### config.mk
export PLATFORM = ihp-sg13g2
export DESIGN_NAME = egress_fifo
export DESIGN_NICKNAME = d
export VERILOG_FILES = /design/src/rtl/egress_fifo_pkg.sv /design/src/rtl/egress_fifo_mem.sv /design/src/rtl/egress_fifo.sv
export SDC_FILE = /design/constraint.sdc
export NUM_CORES = 1
export LEC_CHECK = 0
export BUFFER_PORTS_ARGS = -buffer_cell sg13g2_buf_2
export CAP_MARGIN = 20
export CORE_UTILIZATION = 53
export CTS_BUF_LIST = sg13g2_buf_4 sg13g2_buf_8 sg13g2_buf_16
export DETAILED_ROUTE_END_ITERATION = 6
export GPL_TIMING_DRIVEN = 0
export MAX_ROUTING_LAYER = Metal4
export PLACE_DENSITY = 0.8
export SETUP_SLACK_MARGIN = 0.4
export SKIP_LAST_GASP = 1
export SYNTH_ARGS = -nofsm -noshare
export SYNTH_HDL_FRONTEND = slang
export SYNTH_SLANG_ARGS = --single-unit
export TNS_END_PERCENT = 5
### constraint.sdc
create_clock -name clk -period 1.4 [get_ports clk]
set_input_delay 0.07 -clock clk [delete_from_list [all_inputs] [get_ports clk]]
set_output_delay 0.07 -clock clk [all_outputs]
set_load 0.05 [all_outputs]
### src/rtl/egress_fifo_pkg.sv
// Constants shared by the 4-way routing mux and the per-port egress buffers.
package egress_fifo_pkg;

  localparam int unsigned WIDTH_PKT = 10;
  localparam int unsigned DEST_MSB  = 9;
  localparam int unsigned DEST_LSB  = 8;

  // Reset state code used by the switch controller.
  localparam logic [3:0] SW_RST_STATE = 4'b0001;

  // Destination field of a packet word.
  function automatic logic [DEST_MSB-DEST_LSB:0] dest_of(input logic [WIDTH_PKT-1:0] word);
    return word[DEST_MSB:DEST_LSB];
  endfunction

endpackage

### src/rtl/egress_fifo_mem.sv
// DEPTH x WIDTH register file: one synchronous write port, one synchronous read port, no reset.
module egress_fifo_mem #(
  parameter int unsigned WIDTH = 10,
  parameter int unsigned DEPTH = 8,
  parameter int unsigned AW    = 3
) (
  input  logic             clk_i,
  input  logic             wr_en_i,
  input  logic [AW-1:0]    wr_addr_i,
  input  logic [WIDTH-1:0] wr_data_i,
  input  logic             rd_en_i,
  input  logic [AW-1:0]    rd_addr_i,
  output logic [WIDTH-1:0] rd_data_o
);

  logic [WIDTH-1:0] mem_q [DEPTH];

  // Write and read ports; a same-edge read of the written entry returns the old word.
  always_ff @(posedge clk_i) begin
    if (wr_en_i) mem_q[wr_addr_i] <= wr_data_i;
    if (rd_en_i) rd_data_o <= mem_q[rd_addr_i];
  end

endmodule

### src/rtl/egress_fifo.sv
// Per-port egress buffer: in-order storage, pop handshake, fill flags and sticky errors.
module egress_fifo
  import egress_fifo_pkg::*;
#(
  parameter int unsigned WIDTH = WIDTH_PKT,
  parameter int unsigned DEPTH = 8,
  parameter int unsigned AW    = 3
) (
  input  logic             clk,
  input  logic             reset,
  input  logic [WIDTH-1:0] data_in,
  input  logic             push,
  input  logic             pop,
  input  logic [AW:0]      umbral_af,
  input  logic [AW:0]      umbral_ae,
  output logic [WIDTH-1:0] data_out,
  output logic             valid_out,
  output logic             full,
  output logic             empty,
  output logic             almost_full,
  output logic             almost_empty,
  output logic [AW:0]      count,
  output logic             overflow_err,
  output logic             underflow_err
);

  localparam logic [AW:0] CountFull = (AW + 1)'(DEPTH);

  logic [AW-1:0]    wr_ptr_q, wr_ptr_d;
  logic [AW-1:0]    rd_ptr_q, rd_ptr_d;
  logic [AW:0]      count_q, count_d;
  logic             valid_q, valid_d;
  logic             ovf_q, ovf_d;
  logic             udf_q, udf_d;
  logic             push_ok, pop_ok;
  logic [WIDTH-1:0] rd_data;

  egress_fifo_mem #(
    .WIDTH (WIDTH),
    .DEPTH (DEPTH),
    .AW    (AW)
  ) u_mem (
    .clk_i     (clk),
    .wr_en_i   (push_ok),
    .wr_addr_i (wr_ptr_q),
    .wr_data_i (data_in),
    .rd_en_i   (pop_ok),
    .rd_addr_i (rd_ptr_q),
    .rd_data_o (rd_data)
  );

  // Accept decisions, pointer/count next state and sticky error update.
  always_comb begin
    pop_ok   = pop && (count_q != '0);
    // A full buffer still takes a word when a pop frees a slot on the same edge.
    push_ok  = push && ((count_q != CountFull) || pop);
    wr_ptr_d = push_ok ? wr_ptr_q + AW'(1) : wr_ptr_q;
    rd_ptr_d = pop_ok ? rd_ptr_q + AW'(1) : rd_ptr_q;
    count_d  = count_q;
    if (push_ok && !pop_ok) count_d = count_q + 1'b1;
    if (pop_ok && !push_ok) count_d = count_q - 1'b1;
    valid_d  = pop_ok;
    ovf_d    = ovf_q || (push && !pop && (count_q == CountFull));
    udf_d    = udf_q || (pop && (count_q == '0));
  end

  // State registers with asynchronous reset; memory contents are left as-is.
  always_ff @(posedge clk or posedge reset) begin
    if (reset) begin
      wr_ptr_q <= '0;
      rd_ptr_q <= '0;
      count_q  <= '0;
      valid_q  <= 1'b0;
      ovf_q    <= 1'b0;
      udf_q    <= 1'b0;
    end else begin
      wr_ptr_q <= wr_ptr_d;
      rd_ptr_q <= rd_ptr_d;
      count_q  <= count_d;
      valid_q  <= valid_d;
      ovf_q    <= ovf_d;
      udf_q    <= udf_d;
    end
  end

  // Outputs: data is forced to zero whenever the previous edge popped nothing.
  always_comb begin
    data_out      = valid_q ? rd_data : '0;
    valid_out     = valid_q;
    count         = count_q;
    full          = (count_q == CountFull);
    empty         = (count_q == '0);
    almost_full   = (count_q >= umbral_af);
    almost_empty  = (count_q <= umbral_ae);
    overflow_err  = ovf_q;
    underflow_err = udf_q;
  end

endmodule

Word-level counts from Yosys, hierarchy flattened
Memory sizes are Yosys's and may differ from the RTL's. A register that Yosys moved wholly into a read port is not among the register bits. Cells that the tools add are included. W data, S select, Z words.

Bits in writable memories: 80. Output and inout bits: 21. Word-level logic and storage cells: 36. Bits in registers: 13. Input bits: 22. Memories: 1.

Magnitude comparators: 2. Mux-type cells: 5. $add $sub $neg: 4. Reductions and logical operators: 16. Equality and inequality tests: 2.

Memories: u_mem.mem_q (words 8, bits a word 10, read ports 1, clocked after memory_dff 1, write ports 1, line egress_fifo_mem.sv:16) `logic [WIDTH-1:0] mem_q [DEPTH];`.

Operator list (number): $mux W10 (1); $mux W4 (2); $logic_and A1 B1 Y1 (7); $add A3 B1 Y3 const B (2); $add A4 B1 Y4 const B (1); $eq A4 B4 Y1 const B (1); $ge A4 B4 Y1 (1); $le A4 B4 Y1 (1); $logic_not A4 Y1 (1); $ne A4 B4 Y1 const B (1); $reduce_bool A4 Y1 (1); $sub A4 B1 Y4 const B (1); $logic_not A1 Y1 (3); $logic_or A1 B1 Y1 (3); $mux W1 (2); $reduce_bool A2 Y1 (1).

Longest topological paths before layout
Gate-level depths: netlist (run 1).

Depth after elaboration: 6. Mapped depth: 7. Gate-level depth less buffers: 5.

Hierarchy
A second synthesis (run 1) with hierarchy kept.

Cells, all modules: 355. Area, all modules: 9129.9 um^2.

Modules (own cells, without submodules): egress_fifo_mem (times used 1, sequential area each 4409.0 um^2, cells each 261, area each 7644.1 um^2); egress_fifo (times used 1, sequential area each 636.9 um^2, cells each 94, area each 1485.9 um^2).

Worst setup path before layout (run 1)
Ideal clock, no wire load.

Path kind: register to register. Start: register count_q[0] (netlist: count[0]). End: register ovf_q (netlist: overflow_err). Setup time: 123 ps. Cell stages (with the launch flop): 5. Arrival time: 1337 ps. Period minus slack after synthesis: 1459 ps. Data required time: 1277 ps. Path buffers: 2. Setup slack: -59 ps. Path through: dfrbpq_1 -> buf_4 -> buf_1 -> nor3_1 -> a21o_1.

Cells in the longest elaborated chain, start to end: 3.

RTL lines: start: declaration (line egress_fifo.sv:31) `logic [AW:0] count_q, count_d;`; start signal: assignment (line egress_fifo.sv:79) `count_q <= count_d;`; $eq A4 B4 Y1; named net full (line egress_fifo.sv:18) `output logic full,`; $logic_and A1 B1 Y1 (line egress_fifo.sv:63) `ovf_d = ovf_q || (push && !pop && (count_q == CountFull));`; $logic_or A1 B1 Y1 (line egress_fifo.sv:63); named net ovf_d (line egress_fifo.sv:33) `logic ovf_q, ovf_d;`; end signal: assignment (line egress_fifo.sv:81) `ovf_q <= ovf_d;`; end: declaration (line egress_fifo.sv:33).

The timed path passes the listed nets, and every way through them passes these cells. A chain may end at the register's enable or synchronous reset.

Final worst setup path (run 1)
Start: register count_q[3] (netlist: count[3]). End: memory u_mem.mem_q[5][9].

Cells in the longest elaborated chain, start to end: 5.

RTL lines: $ne A4 B4 Y1 (line egress_fifo.sv:56) `push_ok = push && ((count_q != CountFull) || pop);`; $logic_or A1 B1 Y1 (line egress_fifo.sv:56); $logic_and A1 B1 Y1 (line egress_fifo.sv:56); $mux W1 (line egress_fifo_mem.sv:20) `if (wr_en_i) mem_q[wr_addr_i] <= wr_data_i;`; $mux W1 (implied by the code) (line egress_fifo_mem.sv:20); end: declaration (line egress_fifo_mem.sv:16).

No other way between the ends.

==> results of run 1 <==
[cells in the final DEF (no fill, tap or decap), types with 2 or more instances in the layout]
master                instances
sg13g2_nand3b_1               2
sg13g2_tiehi                 90
sg13g2_nand2_1               13
sg13g2_nand4_1                4
sg13g2_buf_8                 20
sg13g2_a22oi_1                4
sg13g2_nand3_1                5
sg13g2_buf_16                24
sg13g2_nand2b_1              53
sg13g2_nor2_1                 3
sg13g2_dfrbpq_1              99
sg13g2_buf_4                  8
sg13g2_dlygate4sd3_1         14
sg13g2_inv_1                 15
sg13g2_and4_2                 4
sg13g2_buf_1                 33
sg13g2_a21o_1                 2
sg13g2_buf_2                 55
sg13g2_mux4_1                10
sg13g2_o21ai_1               56
sg13g2_nor2b_1                3
sg13g2_a21oi_1                3
sg13g2_and2_1                11
sg13g2_dfrbpq_2               4
sg13g2_mux2_1                82
sg13g2_xnor2_1                7
[state kept, by name, indices dropped and copies added, names as in the netlist]
name / count
u_mem.mem_q: 80
u_mem.rd_data_o: 10
count: 4
rd_ptr_q: 3
wr_ptr_q: 3
overflow_err: 1
underflow_err: 1
valid_out: 1
[layer usage]
layer   vias to the layer above  part of all wire [%]  GRT usage, %  wire length, um
Metal1                     1886                     -             -                -
Metal2                     1745                    54          25.3             9930
Metal3                      129                    41          13.0             7570
Metal4                        0                   5.6         0.344             1030
Metal5                        -                     0             -                0
[per-stage QoR]
| step | util [%] | hold slack, ps | total power (W) |
|---|---|---|---|
| after floorplan | - | 261 | 0.00941 |
| after global placement | 60.2 | 270 | 0.0102 |
| after detailed placement | 61.5 | 277 | 0.0105 |
| after CTS | 70.5 | -121 | 0.0136 |
| after global routing | 71.3 | 16.1 | 0.0143 |
| final | 71.3 | 43.1 | 0.0137 |
[final cells by class]
class | instances | area share [%]
timing repair buffer | 93 | 10.9
sequential | 103 | 41.9
multi-input combinational | 270 | 29.9
clock inverter | 9 | 0.407
tie | 90 | 5.42
clock buffer | 17 | 6.15
buffer | 44 | 4.91
inverter | 7 | 0.422
[worst paths after layout]
path	endpoint	slack, ps	cells past startpoint
max in group asynchronous	wr_ptr_q[2]	910	4
min in group asynchronous	underflow_err	390	4
worst min-delay path	u_mem.mem_q[7][0]	40	4
worst max-delay path	u_mem.mem_q[5][9]	40	10
worst min register to register	overflow_err	280	1
worst max register to register	u_mem.mem_q[5][9]	40	10
[cell families (layout without fill, tap and decap cells)]
logic type             Yosys count  in the layout  synth area share [%]
buffers and inverters           51            170                  6.30
multiplexers                    92             92                  20.3
flip-flops                     103            103                  54.7
AND/OR/NAND/NOR                105            105                  10.8
AO/OA/AOI/OAI                   66             66                  6.71
other                            1             90                0.0787
XOR/XNOR                         7              7                  1.10
[worst max-delay path: cells and delay by family, from the launching register on]
| kind | cells | cell delay [ps] |
|---|---|---|
| muxes | 1 | 140 |
| and+or+nand+nor | 3 | 380 |
| buffers and inverters | 6 | 470 |
| DFF | 1 | 220 |
[power by group through the flow]
stage          logic (W)  clock network [W]  registers, W
2_1_floorplan    0.00296                  0       0.00645
3_3_place_gp     0.00379                  0       0.00644
3_5_place_dp     0.00406                  0       0.00649
4_1_cts          0.00444            0.00266       0.00645
5_1_grt          0.00494            0.00277       0.00657
6_report         0.00462            0.00263       0.00647
[timing repair]
item | CTS | global route
hold endpoints to repair | 93 | 8
setup buffers | 13 | 6
gates resized for setup | 52 | 11
pin swaps | 5 | 5
hold buffers | 13 | 1
setup endpoints to repair | 114 | 116
==> reports/metrics.cfg, run 1 <==
[grt]
grt_overflow=0
via_count_of_the_first_global_routing_pass=3944
antenna_found_initial=0
gr-usage-all-layers_pct=12.9
maximum_number_of_pins_on_one_net_before_global_route_repair=17
grt_first_pass_wirelength_mm=28.4

[min_path]
worstHoldStart=push
hold_path_class=in2reg

[synthesis]
synth_flop_cell=sg13g2_dfrbpq_1
syn-mean-instance-area_um2=21.7
synth_most_common_cell=sg13g2_dfrbpq_1
yosys.area.top_type=sg13g2_dfrbpq_1
synthTopCellsByCount=sg13g2_dfrbpq_1 (103), sg13g2_mux2_1 (82), sg13g2_o21ai_1 (56)
synth-seq-area-share_pct=54.7
ys_ff_latch=103
synth_top_cell_area_share_pct=54.7
synth.top_cells.by_area=sg13g2_dfrbpq_1 (55%), sg13g2_mux2_1 (16%), sg13g2_o21ai_1 (5.5%)
ys_warns=1
mappedNetlistArea_mm2=0.00922
postSynthCellCount=425
ys_types=32

[timing]
finClkSkew_ps=6.97
fin_tns_setup_ps=0
slew_violations=0
fmax_mhz=737
setup_viol_count_final=0
final_worst_setup_slack_ps=42.5
min_period_over_period_pct=97.0
tightestPinTransition_ps=333
pins_over_their_fanout_limit=1
rsz_0062_raised_after_global_routing=true
period_minus_slack_ps=1360
final-hold-violation-count=0
timing.max_slew.rel_slack_pct=86.7

[setup_path]
critical-path-top-cell-by-count=sg13g2_buf_16
critical-path-slowest-cell=sg13g2_or4_2
cpPeakStageDelay_ps=240
path_cells=buf_16 -> buf_16 -> nand2b_2 -> or4_2 -> buf_8 -> buf_16 -> and4_2 -> buf_8 -> buf_4 -> mux2_1
worst_setup_path_end_kind=register
arrival_ps=1700
worst_setup_path_start_kind=register
crit_type=reg2reg
cp_max_fo=6
reg2reg_from=count[3]
timing.critical_path.required_ps=1740
start_point_of_the_critical_path=count[3]

[layout]
antenna_cells=0
area_taken_by_multi_input_logic_gates_mm2=0.00360
final.fill_count=680
final_design_area_no_fill_mm2=0.0120
final-instance-count-excl-fill=633
num-nets-final=648
post_route_cells_drive_above_1_share_pct=19.0
regArea_mm2=0.00505
area_growth_pct=30.6

[die]
chipWidth_um=167
ioPinCount=43
n_tap_cell=0
floorplan.die_area_mm2=0.0279
die_h_um=167
core-area_mm2=0.0169
std_cell_rows=34
initial_utilization_pct=54.6

[drt]
routed_wirelength_mm=18.5
drt_drc_violations_left=0
drt.antenna.violating_nets=0
dr.pass1.iters=4
via_count=3760
avgRoutedWirePerCell_um=29.3
vias_per_cell=5.94
drt_first_iter_violations=262

[clock_tree]
cts_num_sinks=103
htree_num_levels=4
clk-insertion-delay-late_ps=470
clockBufferDepth=2
cts_inserted_buffers=17
cts_tree=built
worst_setup_hold_path_clk_slew_ps=40
cts_root_buffer=sg13g2_buf_4

[power_and_ir_drop]
comb_power_share_pct=33.6
seqPwrFrac_pct=47.2
irDropWorstVdd_v=0.0160
p_int_w=0.0102
power-per-cell-area_mw_per_mm2=1140
switching_share_pct=25.4
power.leakage_nw=418
p_sw_w=0.00349
power_frac_clock_pct=19.2

[run]
drv.max_cap_violation_count=0

[placement]
post_dp_cell_area_mm2=0.0104
dp_hpwl_mm=12.5
place_worst_setup_slack_ps=-425
gp_routability_congestion=0.635
post_place_cells=574
port_buffers=30

[outcome]
failed_checks=fanout limit
run_status=complete, but fails checks

Note: power is estimated with default switching activity, not from simulation.
==> inputs of run 2 (changes only) <==
--- a/config.mk
+++ b/config.mk
@@ -7,12 +7,14 @@
 export LEC_CHECK = 0
 export BUFFER_PORTS_ARGS = -buffer_cell sg13g2_buf_2
 export CAP_MARGIN = 20
-export CORE_UTILIZATION = 53
+export CELL_PAD_IN_SITES_DETAIL_PLACEMENT = 0
+export CELL_PAD_IN_SITES_GLOBAL_PLACEMENT = 1
+export CORE_UTILIZATION = 50
 export CTS_BUF_LIST = sg13g2_buf_4 sg13g2_buf_8 sg13g2_buf_16
 export DETAILED_ROUTE_END_ITERATION = 6
 export GPL_TIMING_DRIVEN = 0
 export MAX_ROUTING_LAYER = Metal4
-export PLACE_DENSITY = 0.8
+export PLACE_DENSITY = 0.88
 export SETUP_SLACK_MARGIN = 0.4
 export SKIP_LAST_GASP = 1
 export SYNTH_ARGS = -nofsm -noshare
==> reports/metrics.cfg, run 2 (synthesized netlist as in run 1, its figures left out) <==
[outcome]
failed_checks=fanout limit  ; unchanged
run_status=complete, but fails checks  ; unchanged

[setup_path]
start_point_of_the_critical_path=count[3]  ; unchanged
critical-path-slowest-cell=sg13g2_or4_2  ; unchanged
cp_max_fo=8  ; was 6
timing.critical_path.required_ps=1740  ; about the same
path_cells=buf_16 -> buf_16 -> nand2b_2 -> or4_2 -> buf_8 -> buf_16 -> nand4_1 -> buf_8 -> buf_16 -> mux2_1  ; was buf_16 -> buf_16 -> nand2b_2 -> or4_2 -> buf_8 -> buf_16 -> and4_2 -> buf_8 -> buf_4 -> mux2_1
cpPeakStageDelay_ps=240  ; about the same
critical-path-top-cell-by-count=sg13g2_buf_16  ; unchanged
worst_setup_path_end_kind=register  ; unchanged
reg2reg_from=count[3]  ; unchanged
worst_setup_path_start_kind=register  ; unchanged
crit_type=reg2reg  ; unchanged
arrival_ps=1690  ; was 1700 ps
rr_worst_depth=10  ; unchanged

[clock_tree]
clk-insertion-delay-late_ps=460  ; was 470 ps
clockBufferDepth=2  ; unchanged
cts_inserted_buffers=17  ; unchanged
cts_root_buffer=sg13g2_buf_4  ; unchanged
cts_num_sinks=103  ; unchanged
cts_tree=built  ; unchanged
worst_setup_hold_path_clk_slew_ps=40  ; about the same
htree_num_levels=4  ; unchanged

[die]
die_h_um=171  ; was 167 um
chipWidth_um=171  ; was 167 um
ioPinCount=43  ; unchanged
n_tap_cell=0  ; unchanged
initial_utilization_pct=51.5  ; was 54.6%
floorplan.die_area_mm2=0.0292  ; was 0.0279 mm2
std_cell_rows=35  ; was 34
core-area_mm2=0.0179  ; was 0.0169 mm2

[min_path]
worstHoldStart=pop  ; was push
whs_path_depth=5  ; was 4
hold_path_class=in2reg  ; unchanged

[timing]
final_worst_setup_slack_ps=49.7  ; was 42.5 ps
finClkSkew_ps=5.51  ; was 6.97 ps
holdWs_ps=112  ; was 43.1 ps
min_period_over_period_pct=96.5  ; was 97.0%
pins_over_their_fanout_limit=1  ; unchanged
fmax_mhz=741  ; was 737 MHz
rsz_0062_raised_after_global_routing=true  ; unchanged
slew_violations=0  ; unchanged
period_minus_slack_ps=1350  ; was 1360 ps
timing.max_slew.rel_slack_pct=86.4  ; was 86.7%
final-hold-violation-count=0  ; unchanged
setup_viol_count_final=0  ; unchanged
tightestPinTransition_ps=342  ; was 333 ps

[layout]
final.fill_count=767  ; was 680
final-instance-count-excl-fill=639  ; was 633
area_growth_pct=32.3  ; was 30.6%
regArea_mm2=0.00505  ; unchanged
largest_register_ff_count=80  ; unchanged
layout_commonest_cell=sg13g2_dfrbpq_1  ; unchanged
area_taken_by_multi_input_logic_gates_mm2=0.00361  ; was 0.00360 mm2
largest-register=u_mem.mem_q  ; unchanged
final_design_area_no_fill_mm2=0.0122  ; was 0.0120 mm2
antenna_cells=0  ; unchanged
layout_common_cells=sg13g2_dfrbpq_1 (99), sg13g2_tiehi (90), sg13g2_mux2_1 (82)  ; unchanged
post_route_cells_drive_above_1_share_pct=18.9  ; was 19.0%
num-nets-final=654  ; was 648

[grt]
grt_first_pass_wirelength_mm=27.1  ; was 28.4 mm
antenna_found_initial=0  ; unchanged
via_count_of_the_first_global_routing_pass=3914  ; was 3,944
gr-usage-all-layers_pct=11.8  ; was 12.9%
grt_overflow=0  ; unchanged
maximum_number_of_pins_on_one_net_before_global_route_repair=17  ; unchanged

[power_and_ir_drop]
irDropWorstVdd_v=0.00913  ; was 0.0160 V
power.total_w=0.0137  ; about the same
power.leakage_nw=471  ; was 418 nW
power-per-cell-area_mw_per_mm2=1120  ; was 1140 mW/mm2

[placement]
post_place_cells=574  ; unchanged
port_buffers=30  ; unchanged
gp_routability_congestion=0.558  ; was 0.635
post_dp_cell_area_mm2=0.0104  ; unchanged
dp_hpwl_mm=12.3  ; was 12.5 mm
place_worst_setup_slack_ps=-443  ; was -425 ps

[drt]
drt_drc_violations_left=0  ; unchanged
routed_wirelength_mm=17.7  ; was 18.5 mm
via_count=3642  ; was 3,760
drt_first_iter_violations=173  ; was 262
avgRoutedWirePerCell_um=27.6  ; was 29.3 um
vias_per_cell=5.70  ; was 5.94
drt.antenna.violating_nets=0  ; unchanged
dr.pass1.iters=4  ; unchanged

[run]
drv.max_cap_violation_count=0  ; unchanged

## run 2: cell count changes in the layout (fill, tap and decap cells not counted), moves of 3 or more
cell	change
sg13g2_buf_1	+3
sg13g2_buf_2	-8
sg13g2_buf_4	+6
sg13g2_dlygate4sd3_1	+4
## run 2: worst paths after layout
| check | end | slack, ps |
|---|---|---|
| hold reg to reg | u_mem.rd_data_o[1] | 280 |
| min in group asynchronous | count[3] | 380 |
| hold / removal | count[0] | 110 |
| max in group asynchronous | wr_ptr_q[2] | 900 |
| setup / recovery | u_mem.mem_q[0][8] | 50 |
| setup reg to reg | u_mem.mem_q[0][8] | 50 |
## run 2: metal layers
layer,wire length (um),vias to the layer above,global-route usage [%]
Metal1,-,1906,-
Metal2,9560,1657,22.1
Metal3,7500,79,12.9
Metal4,596,0,0
Metal5,0,-,-
## run 2: layout make-up
cell class	instances	area share, %
clock inverter	9	0.401
multi-input combinational	270	29.5
timing repair buffer	99	11.8
clock buffer	17	6.07
tie	90	5.35
buffer	44	5.01
sequential	103	41.4
inverter	7	0.416
## run 2: repair_timing
action / CTS / global route
endpoints found under the hold margin: 93 / 12
setup endpoints to repair: 114 / 115
hold buffers: 15 / 3
setup buffers: 15 / 6
resized for setup: 50 / 24
cloned: 0 / 0
pin swaps: 7 / 3
## run 2: where the power goes
group,internal [W],total [W],switching [W]
sequential,0.00597,0.00647,0.000494
combinational,0.00253,0.00458,0.00205
clock,0.00176,0.00263,0.000869
## run 2: stage by stage
step,util [%],TNS [ps]
after CTS,66.5,0
after global placement,56.8,0
after floorplan,-,0
final,68.1,0
after detailed placement,58.0,-22570
after global routing,68.1,-829
## run 2: worst max-delay path: cells and delay by family, from the launching register on
kind	cells	cell delay [ps]
DFF	1	210
buffers and inverters	6	500
muxes	1	160
and+or+nand+nor	3	370
==> inputs of run 3 (changes only) <==
==> constraint.sdc (replaced) <==
create_clock -name clk -period 1.3 [get_ports clk]
set_input_delay 0.065 -clock clk [delete_from_list [all_inputs] [get_ports clk]]
set_output_delay 0.065 -clock clk [all_outputs]
set_load 0.05 [all_outputs]
==> reports/metrics.cfg, run 3 (synthesized netlist as in run 1, its figures left out) <==
[outcome]
run_status=complete, but fails checks  ; unchanged
failed_checks=fanout limit, setup timing  ; was fanout limit

[timing]
slew_violations=0  ; unchanged
finClkSkew_ps=14.8  ; was 5.51 ps
tightestPinTransition_ps=334  ; was 342 ps
timing.max_slew.rel_slack_pct=86.7  ; was 86.4%
final_worst_setup_slack_ps=-87.7  ; was 49.7 ps
rsz_0062_raised_after_global_routing=true  ; unchanged
final-hold-violation-count=0  ; unchanged
holdWs_ps=55.4  ; was 112 ps
setup_viol_count_final=73  ; was 0
pins_over_their_fanout_limit=1  ; unchanged
fmax_mhz=721  ; was 741 MHz
min_period_over_period_pct=107  ; was 96.5%
period_minus_slack_ps=1390  ; was 1350 ps
fin_tns_setup_ps=-1630  ; was 0 ps

[power_and_ir_drop]
p_int_w=0.0111  ; was 0.0103 W
p_sw_w=0.00370  ; was 0.00341 W
irDropWorstVdd_v=0.0118  ; was 0.00913 V
power-per-cell-area_mw_per_mm2=1210  ; was 1120 mW/mm2
power.leakage_nw=471  ; about the same
comb_power_share_pct=33.7  ; was 33.5%
power_frac_clock_pct=19.2  ; was 19.3%
seqPwrFrac_pct=47.1  ; was 47.3%
switching_share_pct=25.0  ; was 24.9%

[clock_tree]
clk-insertion-delay-late_ps=470  ; was 460 ps
cts_num_sinks=103  ; unchanged
cts_root_buffer=sg13g2_buf_4  ; unchanged
cts_inserted_buffers=17  ; unchanged
worst_setup_hold_path_clk_slew_ps=40  ; about the same
clockBufferDepth=2  ; unchanged
htree_num_levels=4  ; unchanged
cts_tree=built  ; unchanged

[setup_path]
rr_worst_depth=11  ; was 10
path_depth=11  ; was 10
path_cells=buf_16 -> buf_16 -> buf_1 -> buf_8 -> nor4_2 -> buf_1 -> nand2b_2 -> buf_8 -> buf_1 -> nand3_1 -> a221oi_1  ; was buf_16 -> buf_16 -> nand2b_2 -> or4_2 -> buf_8 -> buf_16 -> nand4_1 -> buf_8 -> buf_16 -> mux2_1
timing.critical_path.required_ps=1630  ; was 1740 ps
cpPeakStageDelay_ps=200  ; was 240 ps
crit_buf_inv=7  ; was 6
critical-path-slowest-cell=sg13g2_dfrbpq_2  ; was sg13g2_or4_2
critical-path-top-cell-by-count=sg13g2_buf_1  ; was sg13g2_buf_16
worst_setup_path_end_kind=register  ; unchanged
worst_setup_path_start_kind=register  ; unchanged
crit_type=reg2reg  ; unchanged
timing.critical_path.max_delay_family=buffers and inverters  ; unchanged
arrival_ps=1710  ; was 1690 ps
cp_max_fo=5  ; was 8

[die]
core-area_mm2=0.0179  ; unchanged
floorplan.die_area_mm2=0.0292  ; unchanged
initial_utilization_pct=51.5  ; unchanged
die_h_um=171  ; unchanged
ioPinCount=43  ; unchanged
n_tap_cell=0  ; unchanged
chipWidth_um=171  ; unchanged
std_cell_rows=35  ; unchanged

[layout]
num-nets-final=655  ; was 654
area_growth_pct=32.6  ; was 32.3%
post_route_cells_drive_above_1_share_pct=19.1  ; was 18.9%
layout_common_cells=sg13g2_dfrbpq_1 (99), sg13g2_tiehi (90), sg13g2_mux2_1 (82)  ; unchanged
largest-register=u_mem.mem_q  ; unchanged
largest_register_ff_count=80  ; unchanged
final.fill_count=762  ; was 767
antenna_cells=0  ; unchanged
final-instance-count-excl-fill=640  ; was 639
final_design_area_no_fill_mm2=0.0122  ; about the same
layout_commonest_cell=sg13g2_dfrbpq_1  ; unchanged

[drt]
via_count=3661  ; was 3,642
routed_wirelength_mm=17.9  ; was 17.7 mm
drt_drc_violations_left=0  ; unchanged
avgRoutedWirePerCell_um=27.9  ; was 27.6 um
dr.pass1.iters=4  ; unchanged
drt.antenna.violating_nets=0  ; unchanged
vias_per_cell=5.72  ; was 5.70
drt_first_iter_violations=153  ; was 173

[grt]
grt_overflow=0  ; unchanged
maximum_number_of_pins_on_one_net_before_global_route_repair=17  ; unchanged
grt_first_pass_wirelength_mm=27.1  ; about the same
gr-usage-all-layers_pct=11.8  ; about the same
antenna_found_initial=0  ; unchanged
via_count_of_the_first_global_routing_pass=3897  ; was 3,914

[run]
drv.max_cap_violation_count=0  ; unchanged

[min_path]
hold_path_class=in2reg  ; unchanged
whs_path_depth=5  ; unchanged

[placement]
port_buffers=30  ; unchanged
gp_routability_congestion=0.558  ; unchanged
post_place_cells=574  ; unchanged
place_worst_setup_slack_ps=-543  ; was -443 ps
post_dp_cell_area_mm2=0.0104  ; unchanged
dp_hpwl_mm=12.3  ; unchanged

==> run 3: path summary, 6_finish.rpt <==
kind | to | startpoint | slack [ps]
setup / recovery | count[0] | count[3] | -90
hold / removal | wr_ptr_q[1] | push | 60
setup reg to reg | count[0] | count[3] | -90
hold reg to reg | u_mem.rd_data_o[1] | u_mem.rd_data_o[1] | 280
max in group asynchronous | wr_ptr_q[2] | reset | 820
min in group asynchronous | count[3] | reset | 390
==> run 3: per-layer routing <==
metal	routed length, um	global-route usage [%]	part of all wire, %
Metal2	9830	22.2	55
Metal3	7590	12.9	42
Metal4	442	0	2.5
Metal5	0	-	0
==> run 3: final cells by class <==
cell class | instances | area [um2] | area share [%]
Clock buffer | 17 | 740 | 6.06
Timing Repair Buffer | 100 | 1460 | 12.0
Clock inverter | 9 | 49.0 | 0.401
Sequential cell | 103 | 5050 | 41.3
Buffer | 44 | 611 | 5.00
Multi-Input combinational cell | 270 | 3610 | 29.5
Tie cell | 90 | 653 | 5.34
Inverter | 7 | 50.8 | 0.416
==> run 3: power groups by stage <==
stage / Combinational [W] / Sequential [W] / Clock, W
2_1_floorplan: 0.00319 / 0.00694 / 0
3_3_place_gp: 0.00412 / 0.00694 / 0
5_1_grt: 0.00539 / 0.00706 / 0.00301
4_1_cts: 0.00473 / 0.00695 / 0.00287
6_report: 0.00498 / 0.00696 / 0.00284
3_5_place_dp: 0.00435 / 0.00699 / 0
==> run 3: metrics by stage <==
| stage | utilization (%) | power, W |
|---|---|---|
| 3_3_place_gp | 56.8 | 0.0111 |
| 3_5_place_dp | 58.0 | 0.0113 |
| 2_1_floorplan | - | 0.0101 |
| 6_report | 68.3 | 0.0148 |
| 5_1_grt | 68.3 | 0.0155 |
| 4_1_cts | 66.4 | 0.0146 |
==> run 3: tightest hold or removal path, stage by stage <==
cell and delay (ps):
sg13g2_buf_2 70, sg13g2_buf_2 80, sg13g2_buf_1 130, sg13g2_nand3_1 80
sg13g2_xnor2_1 60
==> run 3: repair_timing <==
action                     4_1_cts  5_1_grt
setup buffers                   15        7
pin swaps                        7        3
setup endpoints to repair      118      124
hold endpoints to repair        94       12
hold buffers                    14        4
gates resized for setup         50       26
